[config.mk]
export PLATFORM = asap7
export DESIGN_NAME = seq_div64by32
export DESIGN_NICKNAME = d
export VERILOG_FILES = /design/src/rtl/seq_div64by32.sv
export SDC_FILE = /design/constraint.sdc
export NUM_CORES = 1
export LEC_CHECK = 0
export ABC_AREA = 1
export BUFFER_PORTS_ARGS = -buffer_cell BUFx2_ASAP7_75t_R
export CORE_MARGIN = 1.5
export CORE_UTILIZATION = 55
export CORNER = BC
export CTS_CLUSTER_SIZE = 12
export DETAILED_ROUTE_END_ITERATION = 10
export PLACE_DENSITY = 0.77
export RECOVER_POWER = 25
export SLEW_MARGIN = 10
export SYNTH_ARGS = -nofsm -noshare
export SYNTH_HDL_FRONTEND = slang
export SYNTH_SLANG_ARGS = --single-unit
export TNS_END_PERCENT = 10
[constraint.sdc]
# times in ps, capacitances in fF
create_clock -name clk -period 380 [get_ports clk]
set_input_delay 0 -clock clk [delete_from_list [all_inputs] [get_ports clk]]
set_output_delay 0 -clock clk [all_outputs]
set_load 2 [all_outputs]
[src/rtl/seq_div64by32.sv]
// Iterative restoring divider: 2*WIDTH-bit dividend / WIDTH-bit divisor.
// One quotient bit per clock, valid/ready on both the operand and result side.
//
// Handshake: an operand pair is accepted on a rising edge where in_valid and
// in_ready are both 1; a result is taken on a rising edge where out_valid and
// out_ready are both 1. Neither side may change its payload in a way the other
// side depends on while its valid is high and the transfer has not happened.
//
// Timing: the first BUSY cycle (cnt == 0) is a check cycle that decides
// overflow from the latched operands. An overflow result goes straight to
// DONE; otherwise cnt 1..WIDTH perform the WIDTH shift/subtract steps.
module seq_div64by32 #(
    parameter int WIDTH = 32
) (
    input  logic                 clk,
    input  logic                 rst_n,
    input  logic                 in_valid,
    output logic                 in_ready,
    input  logic [2*WIDTH-1:0]   dividend,
    input  logic [WIDTH-1:0]     divisor,
    output logic                 out_valid,
    input  logic                 out_ready,
    output logic [WIDTH-1:0]     quotient,
    output logic [WIDTH-1:0]     remainder,
    output logic                 div_zero,
    output logic                 ovf,
    output logic [1:0]           state_dbg
);

    localparam int CW = $clog2(WIDTH + 1);

    typedef enum logic [1:0] {
        IDLE = 2'd0,
        BUSY = 2'd1,
        DONE = 2'd2
    } state_t;

    state_t          state;
    state_t          state_nx;
    logic [CW-1:0]   cnt;
    logic [WIDTH:0]  p;
    logic [WIDTH-1:0] q;
    logic [WIDTH-1:0] d;

    logic            over;
    logic            check_cyc;
    logic            last_step;
    logic [WIDTH:0]  shifted;
    logic [WIDTH+1:0] diff;
    logic            take_bit;
    logic [WIDTH:0]  p_step;
    logic [WIDTH-1:0] q_step;

    assign in_ready  = (state == IDLE);
    assign out_valid = (state == DONE);
    assign state_dbg = state;

    // Quotient cannot fit in WIDTH bits when the upper half already reaches
    // the divisor; a zero divisor always lands here.
    assign over      = (p[WIDTH-1:0] >= d);
    assign check_cyc = (state == BUSY) && (cnt == '0);
    assign last_step = (state == BUSY) && (cnt == CW'(WIDTH));

    // One restoring step: shift {P,Q} left, trial-subtract D from the
    // WIDTH+1-bit partial remainder, keep the difference when non-negative.
    always_comb begin
        shifted  = {p[WIDTH-1:0], q[WIDTH-1]};
        diff     = {1'b0, shifted} - {2'b00, d};
        take_bit = ~diff[WIDTH+1];
        p_step   = take_bit ? diff[WIDTH:0] : shifted;
        q_step   = {q[WIDTH-2:0], take_bit};
    end

    // State register.
    always_ff @(posedge clk or negedge rst_n) begin
        if (!rst_n) begin
            state <= IDLE;
        end else begin
            state <= state_nx;
        end
    end

    // Next-state logic.
    always_comb begin
        state_nx = state;
        case (state)
            IDLE: if (in_valid) state_nx = BUSY;
            BUSY: begin
                if (check_cyc && over) state_nx = DONE;
                else if (last_step)    state_nx = DONE;
            end
            DONE: if (out_ready) state_nx = IDLE;
            default: state_nx = IDLE;
        endcase
    end

    // Datapath: operand capture, iteration and result registers.
    always_ff @(posedge clk or negedge rst_n) begin
        if (!rst_n) begin
            cnt       <= '0;
            p         <= '0;
            q         <= '0;
            d         <= '0;
            quotient  <= '0;
            remainder <= '0;
            div_zero  <= 1'b0;
            ovf       <= 1'b0;
        end else begin
            if (state == IDLE && in_valid) begin
                p   <= {1'b0, dividend[2*WIDTH-1:WIDTH]};
                q   <= dividend[WIDTH-1:0];
                d   <= divisor;
                cnt <= '0;
            end else if (state == BUSY) begin
                if (check_cyc) begin
                    if (over) begin
                        quotient  <= '1;
                        remainder <= '0;
                        ovf       <= 1'b1;
                        div_zero  <= (d == '0);
                    end else begin
                        cnt <= cnt + 1'b1;
                    end
                end else begin
                    p   <= p_step;
                    q   <= q_step;
                    cnt <= cnt + 1'b1;
                    if (last_step) begin
                        quotient  <= q_step;
                        remainder <= p_step[WIDTH-1:0];
                        ovf       <= 1'b0;
                        div_zero  <= 1'b0;
                    end
                end
            end
        end
    end

endmodule

[asap7_excerpts/config.mk]
# Some lines of asap7/config.mk
# A value set with ?= is a default, which the design's own settings replace.
export DONT_USE_CELLS          = *x1p*_ASAP7* *xp*_ASAP7*
export DONT_USE_CELLS          += SDF* ICG*
export IO_PLACER_H             ?= M4
export IO_PLACER_V             ?= M5
export MIN_ROUTING_LAYER       ?= M2
export MIN_CLK_ROUTING_LAYER   ?= M4
export MAX_ROUTING_LAYER       ?= M7
[asap7_excerpts/tech.lef]
# Some lines of asap7/lef/asap7_tech_1x_201209.lef
LAYER M2
  TYPE ROUTING ;
  DIRECTION HORIZONTAL ;
  WIDTH 0.018 ;
  PITCH 0.045 0.036 ;
END M2
LAYER M3
  TYPE ROUTING ;
  DIRECTION VERTICAL ;
  PITCH 0.036 ;
  WIDTH 0.018 ;
END M3
LAYER M4
  TYPE ROUTING ;
  DIRECTION HORIZONTAL ;
  PITCH 0.048 ;
  WIDTH 0.024 ;
END M4
LAYER M5
  TYPE ROUTING ;
  DIRECTION VERTICAL ;
  PITCH 0.048 ;
  WIDTH 0.024 ;
END M5
LAYER M6
  TYPE ROUTING ;
  DIRECTION HORIZONTAL ;
  PITCH 0.064 ;
  WIDTH 0.032 ;
END M6
LAYER M7
  TYPE ROUTING ;
  DIRECTION VERTICAL ;
  PITCH 0.064 ;
  WIDTH 0.032 ;
  TYPE ROUTING ;
  DIRECTION VERTICAL ;
END M7
# Some lines of asap7/lef/asap7sc7p5t_28_R_1x_220121a.lef
SITE asap7sc7p5t
  CLASS CORE ;
  SIZE 0.054 BY 0.270 ;
END asap7sc7p5t
[asap7_excerpts/setRC.tcl]
# Some lines of asap7/setRC.tcl
# kohm/um and fF/um, for estimates until the routed wires are extracted.
set_layer_rc -layer M2 -resistance 4.62311E-02 -capacitance 1.84542E-01
set_layer_rc -layer M3 -resistance 3.63251E-02 -capacitance 1.53955E-01
set_layer_rc -layer M4 -resistance 2.03083E-02 -capacitance 1.89434E-01
set_layer_rc -layer M5 -resistance 1.93005E-02 -capacitance 1.71593E-01
set_layer_rc -layer M6 -resistance 1.18619E-02 -capacitance 1.76146E-01
set_layer_rc -layer M7 -resistance 1.25311E-02 -capacitance 1.47030E-01
set_wire_rc -signal -resistance 3.23151E-02 -capacitance 1.73323E-01
set_wire_rc -clock -resistance 5.13971E-02 -capacitance 1.44549E-01
[asap7_excerpts/cells.lib]
/* An excerpt, not the whole library; the values are those that the flow read. Cells: for some kinds
   of gate, the type with the most total area after synthesis of run 1. Some cells of the worst
   setup path after layout of run 1 are included. Delay tables are given for some arcs of that path.
   Units and nominal conditions, the same in each file, are given once. Everything else is left out.
   */
/* asap7/lib/NLDM/asap7sc7p5t_AO_RVT_FF_nldm_211120.lib.gz */
library (asap7sc7p5t_AO_RVT_FF_nldm_211120) {
  delay_model : table_lookup;
  capacitive_load_unit (1,ff);
  leakage_power_unit : "1pW";
  time_unit : "1ps";
  voltage_unit : "1V";
  input_threshold_pct_fall : 50;
  input_threshold_pct_rise : 50;
  nom_temperature : 0;
  nom_voltage : 0.77;
  output_threshold_pct_fall : 50;
  output_threshold_pct_rise : 50;
  slew_lower_threshold_pct_fall : 10;
  slew_lower_threshold_pct_rise : 10;
  slew_upper_threshold_pct_fall : 90;
  slew_upper_threshold_pct_rise : 90;
  operating_conditions (PVT_0P77V_0C) {
    process : 1;
    temperature : 0;
    voltage : 0.77;
  }
  lu_table_template (delay_template_7x7_x1) {
    variable_1 : input_net_transition;
    variable_2 : total_output_net_capacitance;
  }
  cell (AOI21x1_ASAP7_75t_R) {
    area : 0.11664;
    leakage_power () {
      value : 80.7926;
    }
    pin (Y) {
      direction : output;
      function : "(!A1 * !B) + (!A2 * !B)";
      max_capacitance : 23.04;
      timing () {
        related_pin : "A1";
        timing_sense : negative_unate;
        timing_type : combinational;
        cell_fall (delay_template_7x7_x1) {
          index_1 ("5, 10, 20, 40, 80, 160, 320");
          index_2 ("0.36, 0.72, 1.44, 2.88, 5.76, 11.52, 23.04");
          values ( \
            "5.51302, 6.27538, 7.81533, 10.717, 16.4825, 28.006, 50.8797", \
            "6.77372, 7.69023, 9.24866, 12.1756, 17.986, 29.4438, 52.3248", \
            "8.44254, 9.59539, 11.6772, 15.1407, 21.0177, 32.4802, 55.4342", \
            "10.4824, 11.9973, 14.7353, 19.315, 26.7816, 38.7361, 61.7303", \
            "13.1093, 15.0136, 18.5546, 24.4104, 34.1951, 49.7309, 74.2689", \
            "16.2209, 18.8144, 23.2146, 30.9291, 43.7946, 63.9627, 95.6894", \
            "19.7663, 23.1971, 29.0165, 39.1292, 55.4806, 82.2676, 123.431" \
          );
        }
      }
    }
    pin (A1) {
      direction : input;
      capacitance : 1.23979;
      rise_capacitance : 1.22328;
      fall_capacitance : 1.23979;
    }
    pin (A2) {
      direction : input;
      capacitance : 1.08977;
      rise_capacitance : 1.08884;
      fall_capacitance : 1.08977;
    }
    pin (B) {
      direction : input;
      capacitance : 1.24162;
      rise_capacitance : 1.24162;
      fall_capacitance : 1.23913;
    }
  }
}
/* asap7/lib/NLDM/asap7sc7p5t_INVBUF_RVT_FF_nldm_220122.lib.gz */
library (asap7sc7p5t_INVBUF_RVT_FF_nldm_211120) {
  lu_table_template (delay_template_7x7_x1) {
    variable_1 : input_net_transition;
    variable_2 : total_output_net_capacitance;
  }
  cell (CKINVDCx8_ASAP7_75t_R) {
    area : 0.32076;
    pin (Y) {
      direction : output;
      function : "!A";
      max_capacitance : 368.64;
      timing () {
        related_pin : "A";
        timing_sense : negative_unate;
        timing_type : combinational;
        cell_fall (delay_template_7x7_x1) {
          index_1 ("5, 10, 20, 40, 80, 160, 320");
          index_2 ("5.76, 11.52, 23.04, 46.08, 92.16, 184.32, 368.64");
          values ( \
            "4.99965, 6.81962, 10.34, 17.2765, 31.2051, 59.0804, 114.85", \
            "6.16183, 8.28168, 11.8513, 18.8191, 32.7394, 60.5966, 116.315", \
            "7.65266, 10.4904, 14.8479, 22.0168, 35.9532, 63.7483, 119.412", \
            "9.53304, 13.297, 19.11, 27.9146, 42.1428, 70.2132, 125.662", \
            "11.7219, 16.7625, 24.4076, 36.1996, 54.1585, 83.1614, 138.709", \
            "14.039, 20.785, 31.1319, 46.6568, 70.2863, 106.405, 163.988", \
            "15.8418, 24.8556, 38.7553, 59.6328, 90.974, 138.656, 211.178" \
          );
        }
      }
    }
    pin (A) {
      direction : input;
      capacitance : 5.39859;
      rise_capacitance : 5.39859;
      fall_capacitance : 5.39671;
    }
  }
}
/* asap7/lib/NLDM/asap7sc7p5t_OA_RVT_FF_nldm_211120.lib.gz */
library (asap7sc7p5t_OA_RVT_FF_nldm_211120) {
  cell (OAI21x1_ASAP7_75t_R) {
    area : 0.11664;
    leakage_power () {
      value : 91.5746;
    }
    pin (Y) {
      direction : output;
      function : "(!A1 * !A2) + (!B)";
      max_capacitance : 46.08;
    }
    pin (A1) {
      direction : input;
      capacitance : 1.23921;
      rise_capacitance : 1.23921;
      fall_capacitance : 1.22492;
    }
    pin (A2) {
      direction : input;
      capacitance : 1.07892;
      rise_capacitance : 1.07761;
      fall_capacitance : 1.07892;
    }
    pin (B) {
      direction : input;
      capacitance : 1.37889;
      rise_capacitance : 1.37827;
      fall_capacitance : 1.37889;
    }
  }
}
/* asap7/lib/NLDM/asap7sc7p5t_SIMPLE_RVT_FF_nldm_211120.lib.gz */
library (asap7sc7p5t_SIMPLE_RVT_FF_nldm_250407) {
  lu_table_template (delay_template_7x7) {
    variable_1 : input_net_transition;
    variable_2 : total_output_net_capacitance;
  }
  cell (NAND2x1_ASAP7_75t_R) {
    area : 0.08748;
    cell_leakage_power : 73.0228;
    leakage_power () {
      value : 73.0228;
    }
    pin (Y) {
      direction : output;
      function : "(!A) + (!B)";
      max_capacitance : 46.08;
    }
    pin (A) {
      direction : input;
      capacitance : 1.07898;
      rise_capacitance : 1.07898;
      fall_capacitance : 1.04531;
    }
    pin (B) {
      direction : input;
      capacitance : 1.08055;
      rise_capacitance : 1.07894;
      fall_capacitance : 1.08055;
    }
  }
  cell (NAND2x2_ASAP7_75t_R) {
    area : 0.1458;
    pin (Y) {
      direction : output;
      function : "(!A) + (!B)";
      max_capacitance : 92.16;
      timing () {
        related_pin : "B";
        timing_sense : negative_unate;
        timing_type : combinational;
        cell_rise (delay_template_7x7) {
          index_1 ("5, 10, 20, 40, 80, 160, 320");
          index_2 ("1.44, 2.88, 5.76, 11.52, 23.04, 46.08, 92.16");
          values ( \
            "6.34255, 8.44249, 12.4331, 20.1678, 35.4578, 65.9191, 126.773", \
            "7.92297, 10.0419, 14.0515, 21.8378, 37.182, 67.673, 128.519", \
            "10.1703, 12.9648, 17.418, 25.23, 40.6147, 71.1516, 132.055", \
            "13.4707, 17.103, 22.9483, 32.1045, 47.5638, 78.1597, 139.102", \
            "18.4065, 23.1983, 30.8732, 42.9056, 61.3501, 92.3147, 153.208", \
            "26.0384, 32.2279, 42.4121, 58.3301, 82.613, 119.963, 181.664", \
            "38.362, 46.5426, 59.8287, 80.7345, 113.105, 162.384, 237.035" \
          );
        }
      }
    }
    pin (A) {
      direction : input;
      capacitance : 2.09909;
      rise_capacitance : 2.09909;
      fall_capacitance : 2.03619;
    }
    pin (B) {
      direction : input;
      capacitance : 2.22176;
      rise_capacitance : 2.21795;
      fall_capacitance : 2.22176;
    }
  }
  cell (NOR2x1_ASAP7_75t_R) {
    area : 0.08748;
    cell_leakage_power : 45.8729;
    leakage_power () {
      value : 45.8729;
    }
    pin (Y) {
      direction : output;
      function : "(!A * !B)";
      max_capacitance : 46.08;
    }
    pin (A) {
      direction : input;
      capacitance : 1.08944;
      rise_capacitance : 1.05275;
      fall_capacitance : 1.08944;
    }
    pin (B) {
      direction : input;
      capacitance : 1.10419;
      rise_capacitance : 1.10419;
      fall_capacitance : 1.10223;
    }
  }
}
/* asap7/lib/NLDM/asap7sc7p5t_SEQ_RVT_FF_nldm_220123.lib */
library (asap7sc7p5t_SEQ_RVT_FF_nldm_220123) {
  cell (DFFASRHQNx1_ASAP7_75t_R) {
    area : 0.37908;
    leakage_power () {
      value : 190.671;
    }
    pin (QN) {
      direction : output;
      function : "IQN";
      max_capacitance : 46.08;
    }
    pin (CLK) {
      direction : input;
      capacitance : 0.503152;
      rise_capacitance : 0.503152;
      fall_capacitance : 0.502958;
    }
    pin (D) {
      direction : input;
      capacitance : 0.623429;
      rise_capacitance : 0.623429;
      fall_capacitance : 0.620511;
    }
    pin (RESETN) {
      direction : input;
      capacitance : 0.802909;
      rise_capacitance : 0.802909;
      fall_capacitance : 0.800303;
    }
    pin (SETN) {
      direction : input;
      capacitance : 1.16446;
      rise_capacitance : 1.16211;
      fall_capacitance : 1.16446;
    }
    ff (IQN,IQNN) {
      clear : "!SETN";
      clocked_on : "CLK";
      next_state : "!D";
      preset : "!RESETN";
    }
  }
}
The excerpt's cells in the synthesized netlist of run 1:

Cells by type
* DFFASRHQNx1: number 170, area 64.444 µm²
* NAND2x1: number 232, area 20.295 µm²
* OAI21x1: number 164, area 19.129 µm²
* NOR2x1: number 195, area 17.059 µm²
* AOI21x1: number 103, area 12.014 µm²
* NAND2x2: number 33, area 4.811 µm²
* types not in the excerpt (30): number 636, area 57.110 µm²
* all cells: number 1533, area 194.862 µm²

Cell delays on the worst setup path of the routed design of run 1:

Loads are pin plus wire capacitance. Wire resistance can move a delay away from a plain table lookup.

* path kind: register -> register
* clock arrival at the launching flip-flop: 64.8 ps

Arc by arc
* DFFASRHQNx1: timing arc CLK->QN, edges rise->rise, input wire delay 0.0 ps, input slew 13.3 ps, output load 5.53 fF, cell delay 57.5 ps
* INVx1: timing arc A->Y, edges rise->fall, input wire delay 0.3 ps, input slew 43.5 ps, output load 6.13 fF, cell delay 28.7 ps
* NAND2x1: timing arc B->Y, edges fall->rise, input wire delay 0.4 ps, input slew 39.0 ps, output load 1.34 fF, cell delay 16.2 ps
* AOI21x1: timing arc A1->Y, edges rise->fall, input wire delay 0.1 ps, input slew 23.2 ps, output load 2.37 fF, cell delay 14.4 ps
* INVx1: timing arc A->Y, edges fall->rise, input wire delay 0.2 ps, input slew 18.4 ps, output load 1.22 fF, cell delay 10.2 ps
* OAI21x1: timing arc A2->Y, edges rise->fall, input wire delay 0.1 ps, input slew 12.3 ps, output load 1.98 fF, cell delay 10.0 ps
* INVx1: timing arc A->Y, edges fall->rise, input wire delay 0.1 ps, input slew 17.1 ps, output load 2.73 fF, cell delay 14.5 ps
* OAI21x1: timing arc B->Y, edges rise->fall, input wire delay 0.2 ps, input slew 20.3 ps, output load 3.07 fF, cell delay 15.6 ps
* NAND2x1: timing arc B->Y, edges fall->rise, input wire delay 0.4 ps, input slew 21.0 ps, output load 2.35 fF, cell delay 15.8 ps
* AOI21x1: timing arc A2->Y, edges rise->fall, input wire delay 0.2 ps, input slew 19.6 ps, output load 3.77 fF, cell delay 14.9 ps
* NOR2x2: timing arc A->Y, edges fall->rise, input wire delay 0.3 ps, input slew 23.6 ps, output load 10.60 fF, cell delay 22.0 ps
* CKINVDCx8: timing arc A->Y, edges rise->fall, input wire delay 2.9 ps, input slew 39.3 ps, output load 72.68 fF, cell delay 26.2 ps
* NAND2x2: timing arc B->Y, edges fall->rise, input wire delay 23.6 ps, input slew 93.9 ps, output load 2.47 fF, cell delay 23.3 ps
* AOI21x1: timing arc A2->Y, edges rise->fall, input wire delay 0.2 ps, input slew 26.0 ps, output load 1.32 fF, cell delay 10.4 ps
* OAI21x1: timing arc A2->Y, edges fall->rise, input wire delay 0.1 ps, input slew 32.0 ps, output load 0.84 fF, cell delay 12.6 ps
* BUFx2: timing arc A->Y, edges rise->rise, input wire delay 0.1 ps, input slew 14.6 ps, output load 0.74 fF, cell delay 14.5 ps

* arrival: 400.9 ps
* required time: 429.7 ps
* path slack: 28.8 ps

==> qor.yml, run 1 <==
status:
  outcome: "finished clean"
cells_and_area:
  layout-drive-gt1-share_pct: 38.4
  fin_area_um2: 253
  layout.nets: 2385
  syn_to_final_growth_pct: 29.7
  antenna_cells: 0
timing:
  maxSlewViolCount: 0
  rsz0062_at_grt: "no"
  tightest_slew_ps: 265
  clock_skew_ps: 5.69
  max_slew_margin_pct: 17.2
  fin_tns_setup_ps: 0
  hold_ws_ps: 5.52
  hold_violations: 0
  worst_slack_ps: 28.8
  min_period_over_period_pct: 92.4
  fin_crit_ps: 351
  setup_viol: 0
  fmax_ghz: 2.85
synthesis:
  synthDistinctLibCells: 36
  synth_top_area_share_pct: 33.1
  ys_warn_count: 1
  synth_top_area_cell: "DFFASRHQNx1"
  synthTopCellsByArea: "DFFASRHQNx1 33%, NAND2x1 10%, OAI21x1 9.8%"
  synthArstFlopShare_pct: 100
  synth.most_common_cell: "NAND2x1"
  synth-seq-cells: 170
  syn_area_um2: 195
  synth_commonest_cells: "232 x NAND2x1, 202 x INVx1, 195 x NOR2x1, 170 x DFFASRHQNx1, 164 x OAI21x1"
  syn_inst: 1533
  ys.flop_type: "DFFASRHQNx1"
  ys_seq_area_share_pct: 33.1
  syn_avg_cell_area_um2: 0.127
placement:
  post-place-ws_ps: 22.6
  routabilityCongestion: 0.603
  place_area_um2: 213
  port-buffer-count: 169
  dp_hpwl_um: 3300
min_path:
  min_path_type: "in -> reg"
cts:
  clkSinkCount: 170
  htree_levels: 4
  clockRootBuffer: "BUFx4"
  cts_tree: "built"
  path_clk_slew_ps: 14
  numCtsBuffers: 17
  clock_path_buffers: 2
  clock_latency_ps: 66
drt:
  first_pass_iters: 4
  m2_length_um: 1710
  wl_m3_um: 2590
  wl_m4_um: 476
  vias: 16291
  drcViolationCount: 0
  wl_per_cell_um: 2.02
  avgViaCountPerCell: 6.69
  drt.antenna.violating_nets: 0
  drt_wl_total_um: 4920
  drtIter0Drc: 228
floorplan:
  die_y_um: 21.8
  start_util_pct: 55.7
  ios: 170
  rows: 69
  die_w_um: 21.8
  die_area_um2: 476
  core_um2: 350
worst_setup_path:
  r2r_cells: 15
  startpoint_type: "flip-flop"
  end_kind: "flip-flop"
  critPathMaxFanout: 30
  startpoint: "p[5]"
  critPathCapture: "p[10]"
  r2r_setup_slack_ps: 29
  r2r_end: "p[10]"
  cp.required_ps: 430
  worstSetupPathType: "reg -> reg"
  arrival_ps: 401
  timing.rr.start: "p[5]"
global_routing:
  grt_pass1_wl_um: 7560
  globalRouteOverflowTotal: 0
  first_global_vias: 15263
  grt_usage_pct: 12.1
  grt_max_degree: 74
run:
  drv_cap: 0
## cell families after synthesis
logic type                 share of synthesized area [%]
other                                             0.0224
xor gates and xnor gates                            6.17
buffers and inverters                               9.11
AOI/OAI and AO/OA                                   24.6
adders and majority gates                          0.643
DFF                                                 33.1
and+or+nand+nor                                     26.4
## registers in the layout, summed over array words and instances, names as in the netlist
signal / flops
cnt: 6
d: 32
div_zero: 1
ovf: 1
p: 32
q: 32
quotient: 32
remainder: 32
state_dbg: 2
## routing by layer
metal	part of all wire (%)	track usage [%]
M7	0	0
M6	0	0
M5	2.9	2.60
M4	9.7	2.46
M3	53	26.3
M2	35	27.0
## worst min path at each step
stage | start | endpoint | slack [ps] | depth (start not counted)
finish | divisor[6] | d[6] | 6 | 7
CTS | divisor[30] | d[30] | -20 | 5
detailed placement | divisor[20] | d[20] | 15 | 2
floorplan | rst_n | cnt[0] | -17 | 0
global placement | divisor[4] | d[4] | 15 | 2
global route | divisor[7] | d[7] | 1 | 7
## through the flow
step / util [%] / cells
floorplan: - / 1702
global placement: 60.7 / 1939
global route: 72.2 / 2435
CTS: 70.7 / 2366
finish: 72.2 / 2435
detailed placement: 60.7 / 1939
## placed cells by master (no fill, tap or decap), types with 30 or more instances in the layout
cell type    instances
DFFASRHQNx1        170
NAND2x2             33
TIEHIx1            170
INVx1              201
XNOR2x2             30
NOR2x1             194
AOI21x1            103
BUFx2              629
AND2x2              44
NAND2x1            232
OAI21x1            164
AO21x1             109
XOR2x2              45
## final cells by class
| type | instances | area, um^2 |
|---|---|---|
| tap | 138 | 4.02 |
| multi-input combinational | 1064 | 113 |
| clock inverter | 11 | 2.25 |
| timing repair buffer | 652 | 48.2 |
| fill | 1722 | 97.3 |
| inverter | 209 | 9.54 |
| clock buffer | 21 | 4.02 |
| sequential | 170 | 64.4 |
| tie | 170 | 7.44 |
## critical path: stages (launching register included)
cell         delay (ps)
DFFASRHQNx1          57
INVx1                29
NAND2x1              16
AOI21x1              14
INVx1                10
OAI21x1              10
INVx1                15
OAI21x1              16
NAND2x1              16
AOI21x1              15
NOR2x2               22
CKINVDCx8            26
NAND2x2              23
AOI21x1              10
OAI21x1              13
BUFx2                15
## repair_timing
action / in CTS / in global routing
hold endpoints to repair: 161 / 48
setup buffers: 0 / 6
endpoints found under the setup margin: 0 / 40
gates resized for setup: 0 / 1
hold buffers: 395 / 63
Power of run 1 is not shown: default switching activity piles up to over one toggle a cycle in this logic, so the estimate is an artifact.
==> inputs of run 2 (changes only) <==
CORE_UTILIZATION = 54   (was 55)
PLACE_DENSITY = 0.79   (was 0.77)
clock period = 310 ps   (was 380 ps; I/O delays follow)
==> run 2 against run 1 <==
  * Sequential share of layout area is 0.86 points lower
  * Core utilization rose by 1.9 points
  * Hold slack got worse by 1.0 ps
  * Worst setup slack got worse by 24 ps
  * Global-route usage increased by 0.16 points
  * Die area up 1.6%
  * Non-clock buffer count up 83
  * Sequential cell count stayed put
  * Cell count up 3.5%
  * Wire length increased by 4.5%
  * Critical endpoint is now p[8]
==> qor.yml, run 2 (same netlist as run 1, synthesis figures left out) <==
worst_setup_path:
  r2r_setup_slack_ps: 5
  end_kind: "flip-flop"
  cp.required_ps: 361
  critPathMaxFanout: 15
  startpoint_type: "flip-flop"
  crit_buf_inv: 6
  slowest_delay_ps: 47
  path_cells: "INVx2 -> NOR2x1 -> AOI21x1 -> INVx1 -> OAI21x1 -> INVx1 -> OAI21x1 -> NAND2x1 -> AOI21x1 -> NOR2x2 -> BUFx6f -> BUFx6f -> NAND2x1 -> AOI21x1 -> OAI21x1 -> BUFx2"
  arrival_ps: 356
  crit_slowest_cell: "DFFASRHQNx1"
  critPathTopFamily: "buffers and inverters"
  worstSetupPathType: "reg -> reg"
drt:
  first_pass_iters: 4
  vias: 16720
  drt_wl_total_um: 5150
  avgViaCountPerCell: 6.63
  drt.antenna.violating_nets: 0
  wl_per_cell_um: 2.04
  drtIter0Drc: 290
  drcViolationCount: 0
timing:
  fmax_ghz: 3.28
  max_slew_margin_pct: 34.9
  maxSlewViolCount: 0
  setup_viol: 0
  fin_crit_ps: 305
  tightest_slew_ps: 208
  clock_skew_ps: 5.44
  hold_violations: 0
  min_period_over_period_pct: 98.5
cells_and_area:
  final_common_cell: "BUFx2"
  final_cell_mix: "636 x BUFx2, 230 x NAND2x1, 196 x INVx1, 192 x NOR2x1"
  fill_cells: 1594
  layout.nets: 2470
  antenna_cells: 0
  syn_to_final_growth_pct: 34.3
  layout-drive-gt1-share_pct: 41.0
  ff_latch_area_um2: 64.4
  fin_cells: 2520
  multi_input_area_um2: 113
global_routing:
  grt_pass1_wl_um: 7730
  globalRouteOverflowTotal: 0
  grt_usage_pct: 12.2
  first_global_vias: 15517
  grt_max_degree: 139
floorplan:
  core_um2: 353
  die_w_um: 22.0
  die_y_um: 22.0
  die_area_um2: 484
  rows: 69
  ios: 170
  start_util_pct: 55.2
cts:
  path_clk_slew_ps: 14
  numCtsBuffers: 17
  clock_latency_ps: 67
  clkSinkCount: 170
  cts_tree: "built"
  htree_levels: 4
  clockRootBuffer: "BUFx4"
  clock_path_buffers: 2
placement:
  dp_hpwl_um: 3330
  routabilityCongestion: 0.600
  port-buffer-count: 169
  placedCellCount: 1991
status:
  outcome: "finished clean"
min_path:
  min_path_type: "in -> async"
run:
  drv_cap: 0
## run 2: cell count changes in the layout (fill, tap and decap cells not counted), sizes merged
cell	previous run	this run
AND3	13	14
BUF	673	753
INV	214	218
## run 2: per-stage QoR
step,util (%),area (um^2),hold WS [ps],setup WS (ps),setup TNS [ps]
finish,74.1,262,4.48,4.77,0
global route,74.1,262,2.75,-3.97,-14.7
CTS,71.8,254,-18.0,2.21,0
detailed placement,61.7,218,14.9,8.19,0
global placement,61.7,218,14.7,14.3,0
floorplan,-,202,-16.9,26.1,0
## run 2: worst min-delay path: cells and delay by family
kind | cells | cell delay, ps
buffers and inverters | 5 | 98
## run 2: timing repair
| action | 4_1_cts | 5_1_grt |
|---|---|---|
| hold buffers | 405 | 57 |
| endpoints found under the hold margin | 147 | 32 |
| setup endpoints to repair | 0 | 69 |
| setup buffers | 0 | 31 |
| gates resized for setup | 0 | 17 |
## run 2: cell type report
type	instances	area share [%]
Timing Repair Buffer	735	21.7
Tap cell	138	1.54
Clock inverter	14	1.04
Timing Repair inverter	1	0.0334
Tie cell	170	2.84
Multi-Input combinational cell	1065	43.3
Clock buffer	18	1.32
Sequential cell	170	24.6
Inverter	209	3.62
## run 2: path summary, 6_finish.rpt
path,from,endpoint,cells after the start
hold / removal,rst_n,p[14],5
max in group asynchronous,rst_n,q[12],6
hold reg to reg,remainder[6],remainder[6],1
setup reg to reg,p[5],p[8],16
setup / recovery,p[5],p[8],16
min in group clk,dividend[15],q[15],7
## run 2: metal layers
layer / track usage, % / part of all wire [%] / routed length, um
M2: 27.0 / 33 / 1690
M3: 26.7 / 52 / 2690
M4: 2.80 / 12 / 599
M5: 2.66 / 3.2 / 167
M6: 0 / 0 / 0
M7: 0 / 0 / 0
Power of run 2 is left out for the same reason.
==> inputs of run 3 (changes only) <==
CELL_PAD_IN_SITES_DETAIL_PLACEMENT = 1   (was unset)
CELL_PAD_IN_SITES_GLOBAL_PLACEMENT = 1   (was unset)
CORE_UTILIZATION = 43   (was 54)
PLACE_DENSITY = unset   (was 0.79)
PLACE_DENSITY_LB_ADDON = 0.1   (was unset)
==> run 3 against run 2 <==
  * Register-to-register slack barely moved
  * Critical path depth fell by 2
  * First-iteration DRC count fell by 9.7%
  * Sequential cell count did not move
  * Worst setup slack got worse by 1.0 ps
  * Die area rose by 22%
  * Hold slack got worse by 1.2 ps
  * Cell count rose by 2.7%
  * Final area rose by 1.1%
  * Clock-buffer cell count rose by 1
  * Wire length rose by 12%
  * Critical path type unchanged
==> qor.yml, run 3 (same netlist as run 1, synthesis figures left out) <==
cells_and_area:
  final_cell_mix: "684 x BUFx2, 231 x NAND2x1, 198 x INVx1, 194 x NOR2x1"
  multi_input_area_um2: 113
  final_common_cell: "BUFx2"
  ff_latch_area_um2: 64.4
  fill_cells: 3579
  fin_area_um2: 265
  layout-drive-gt1-share_pct: 41.9
  antenna_cells: 0
  fin_cells: 2588
  syn_to_final_growth_pct: 35.7
  layout.nets: 2521
timing:
  rsz0062_at_grt: "yes"
  min_period_over_period_pct: 98.8
  max_slew_margin_pct: 2.76
  setup_viol: 0
  maxSlewViolCount: 0
  hold_violations: 0
  worst_slack_ps: 3.73
  clock_skew_ps: 9.26
  fmax_ghz: 3.27
  tightest_slew_ps: 311
  fin_crit_ps: 306
cts:
  clkSinkCount: 170
  htree_levels: 4
  clock_latency_ps: 72
  clock_path_buffers: 2
  path_clk_slew_ps: 15
  numCtsBuffers: 17
  clockRootBuffer: "BUFx4"
  cts_tree: "built"
placement:
  placedCellCount: 2027
  routabilityCongestion: 0.584
  place_area_um2: 219
  post-place-ws_ps: 7.88
  port-buffer-count: 169
  dp_hpwl_um: 3880
drt:
  drt_wl_total_um: 5750
  avgViaCountPerCell: 6.46
  drt.antenna.violating_nets: 0
  wl_per_cell_um: 2.22
  drtIter0Drc: 262
  first_pass_iters: 4
  drcViolationCount: 0
  vias: 16711
floorplan:
  die_w_um: 24.3
  die_y_um: 24.3
  start_util_pct: 43.6
  ios: 170
  die_area_um2: 590
  core_um2: 447
  rows: 78
global_routing:
  grt_pass1_wl_um: 8480
  grt_usage_pct: 11.4
  grt_max_degree: 74
  first_global_vias: 16011
  globalRouteOverflowTotal: 0
status:
  outcome: "finished clean"
worst_setup_path:
  startpoint_type: "flip-flop"
  path_cells: "XOR2x2 -> NOR2x2 -> NAND2x2 -> INVx2 -> NAND2x2 -> NOR2x1 -> NAND2x1 -> AOI21x1 -> NOR2x2 -> BUFx10 -> OR2x2 -> AOI21x1 -> OAI21x1 -> BUFx2"
  critPathMaxFanout: 22
  arrival_ps: 360
  end_kind: "flip-flop"
  worstSetupPathType: "reg -> reg"
  cp.required_ps: 364
  crit_slowest_cell: "DFFASRHQNx1"
  slowest_delay_ps: 55
run:
  drv_cap: 0
min_path:
  min_path_type: "in -> reg"
run 3: cell count changes in the layout (fill, tap and decap cells not counted), moves of 2 or more:
cell,before,now
NOR2x1,192,194
INVx2,11,9
NOR2x2,10,8
INVx1,196,198
BUFx6f,4,11
BUFx2,636,684
BUFx24,3,0
BUFx4f,0,2
INVx3,3,1
run 3: worst max-delay path: cells and delay by family (launching register included):
family	cells	cell delay [ps]
and+or+nand+nor	7	103
DFF	1	55
xor gates and xnor gates	1	37
buffers and inverters	3	49
AOI/OAI and AO/OA	3	34
run 3: worst paths after layout:
| check | startpoint | to | slack [ps] | cells past startpoint |
|---|---|---|---|---|
| setup / recovery | p[23] | p[1] | 4 | 14 |
| hold / removal | dividend[54] | p[22] | 3 | 8 |
| setup reg to reg | p[23] | p[1] | 4 | 14 |
| hold reg to reg | remainder[15] | remainder[15] | 38 | 1 |
| max in group asynchronous | rst_n | remainder[31] | 171 | 6 |
| min in group asynchronous | rst_n | quotient[2] | 13 | 6 |
run 3: routing by layer:
| layer | vias up | GRT usage (%) | wire, um |
|---|---|---|---|
| M4 | 138 | 2.74 | 407 |
| M2 | 9392 | 25.5 | 2160 |
| M1 | 6440 | - | - |
| M6 | 0 | 0 | 0 |
| M3 | 741 | 24.4 | 3020 |
| M5 | 0 | 2.46 | 163 |
| M7 | - | 0 | 0 |
run 3: area by class of cell:
| type | count | share of cell area, % |
|---|---|---|
| inverter | 209 | 3.54 |
| tie | 170 | 2.81 |
| multi-input combinational | 1064 | 42.7 |
| clock buffer | 19 | 1.43 |
| timing repair buffer | 788 | 22.6 |
| clock inverter | 12 | 0.865 |
| sequential | 170 | 24.4 |
| tap | 156 | 1.72 |
run 3: metrics by stage:
stage	setup TNS (ps)	utilization [%]	hold slack, ps
6_report	0	59.2	3.31
5_1_grt	-32.3	59.2	-0.159
4_1_cts	0	57.2	-24.6
3_5_place_dp	0	49.1	15.0
3_3_place_gp	0	49.1	14.8
2_1_floorplan	0	-	-16.9
run 3: timing repair:
item,4_1_cts,5_1_grt
endpoints found under the hold margin,182,54
endpoints found under the setup margin,0,71
setup buffers,0,22
hold buffers,414,94
Power of run 3 is left out for the same reason.
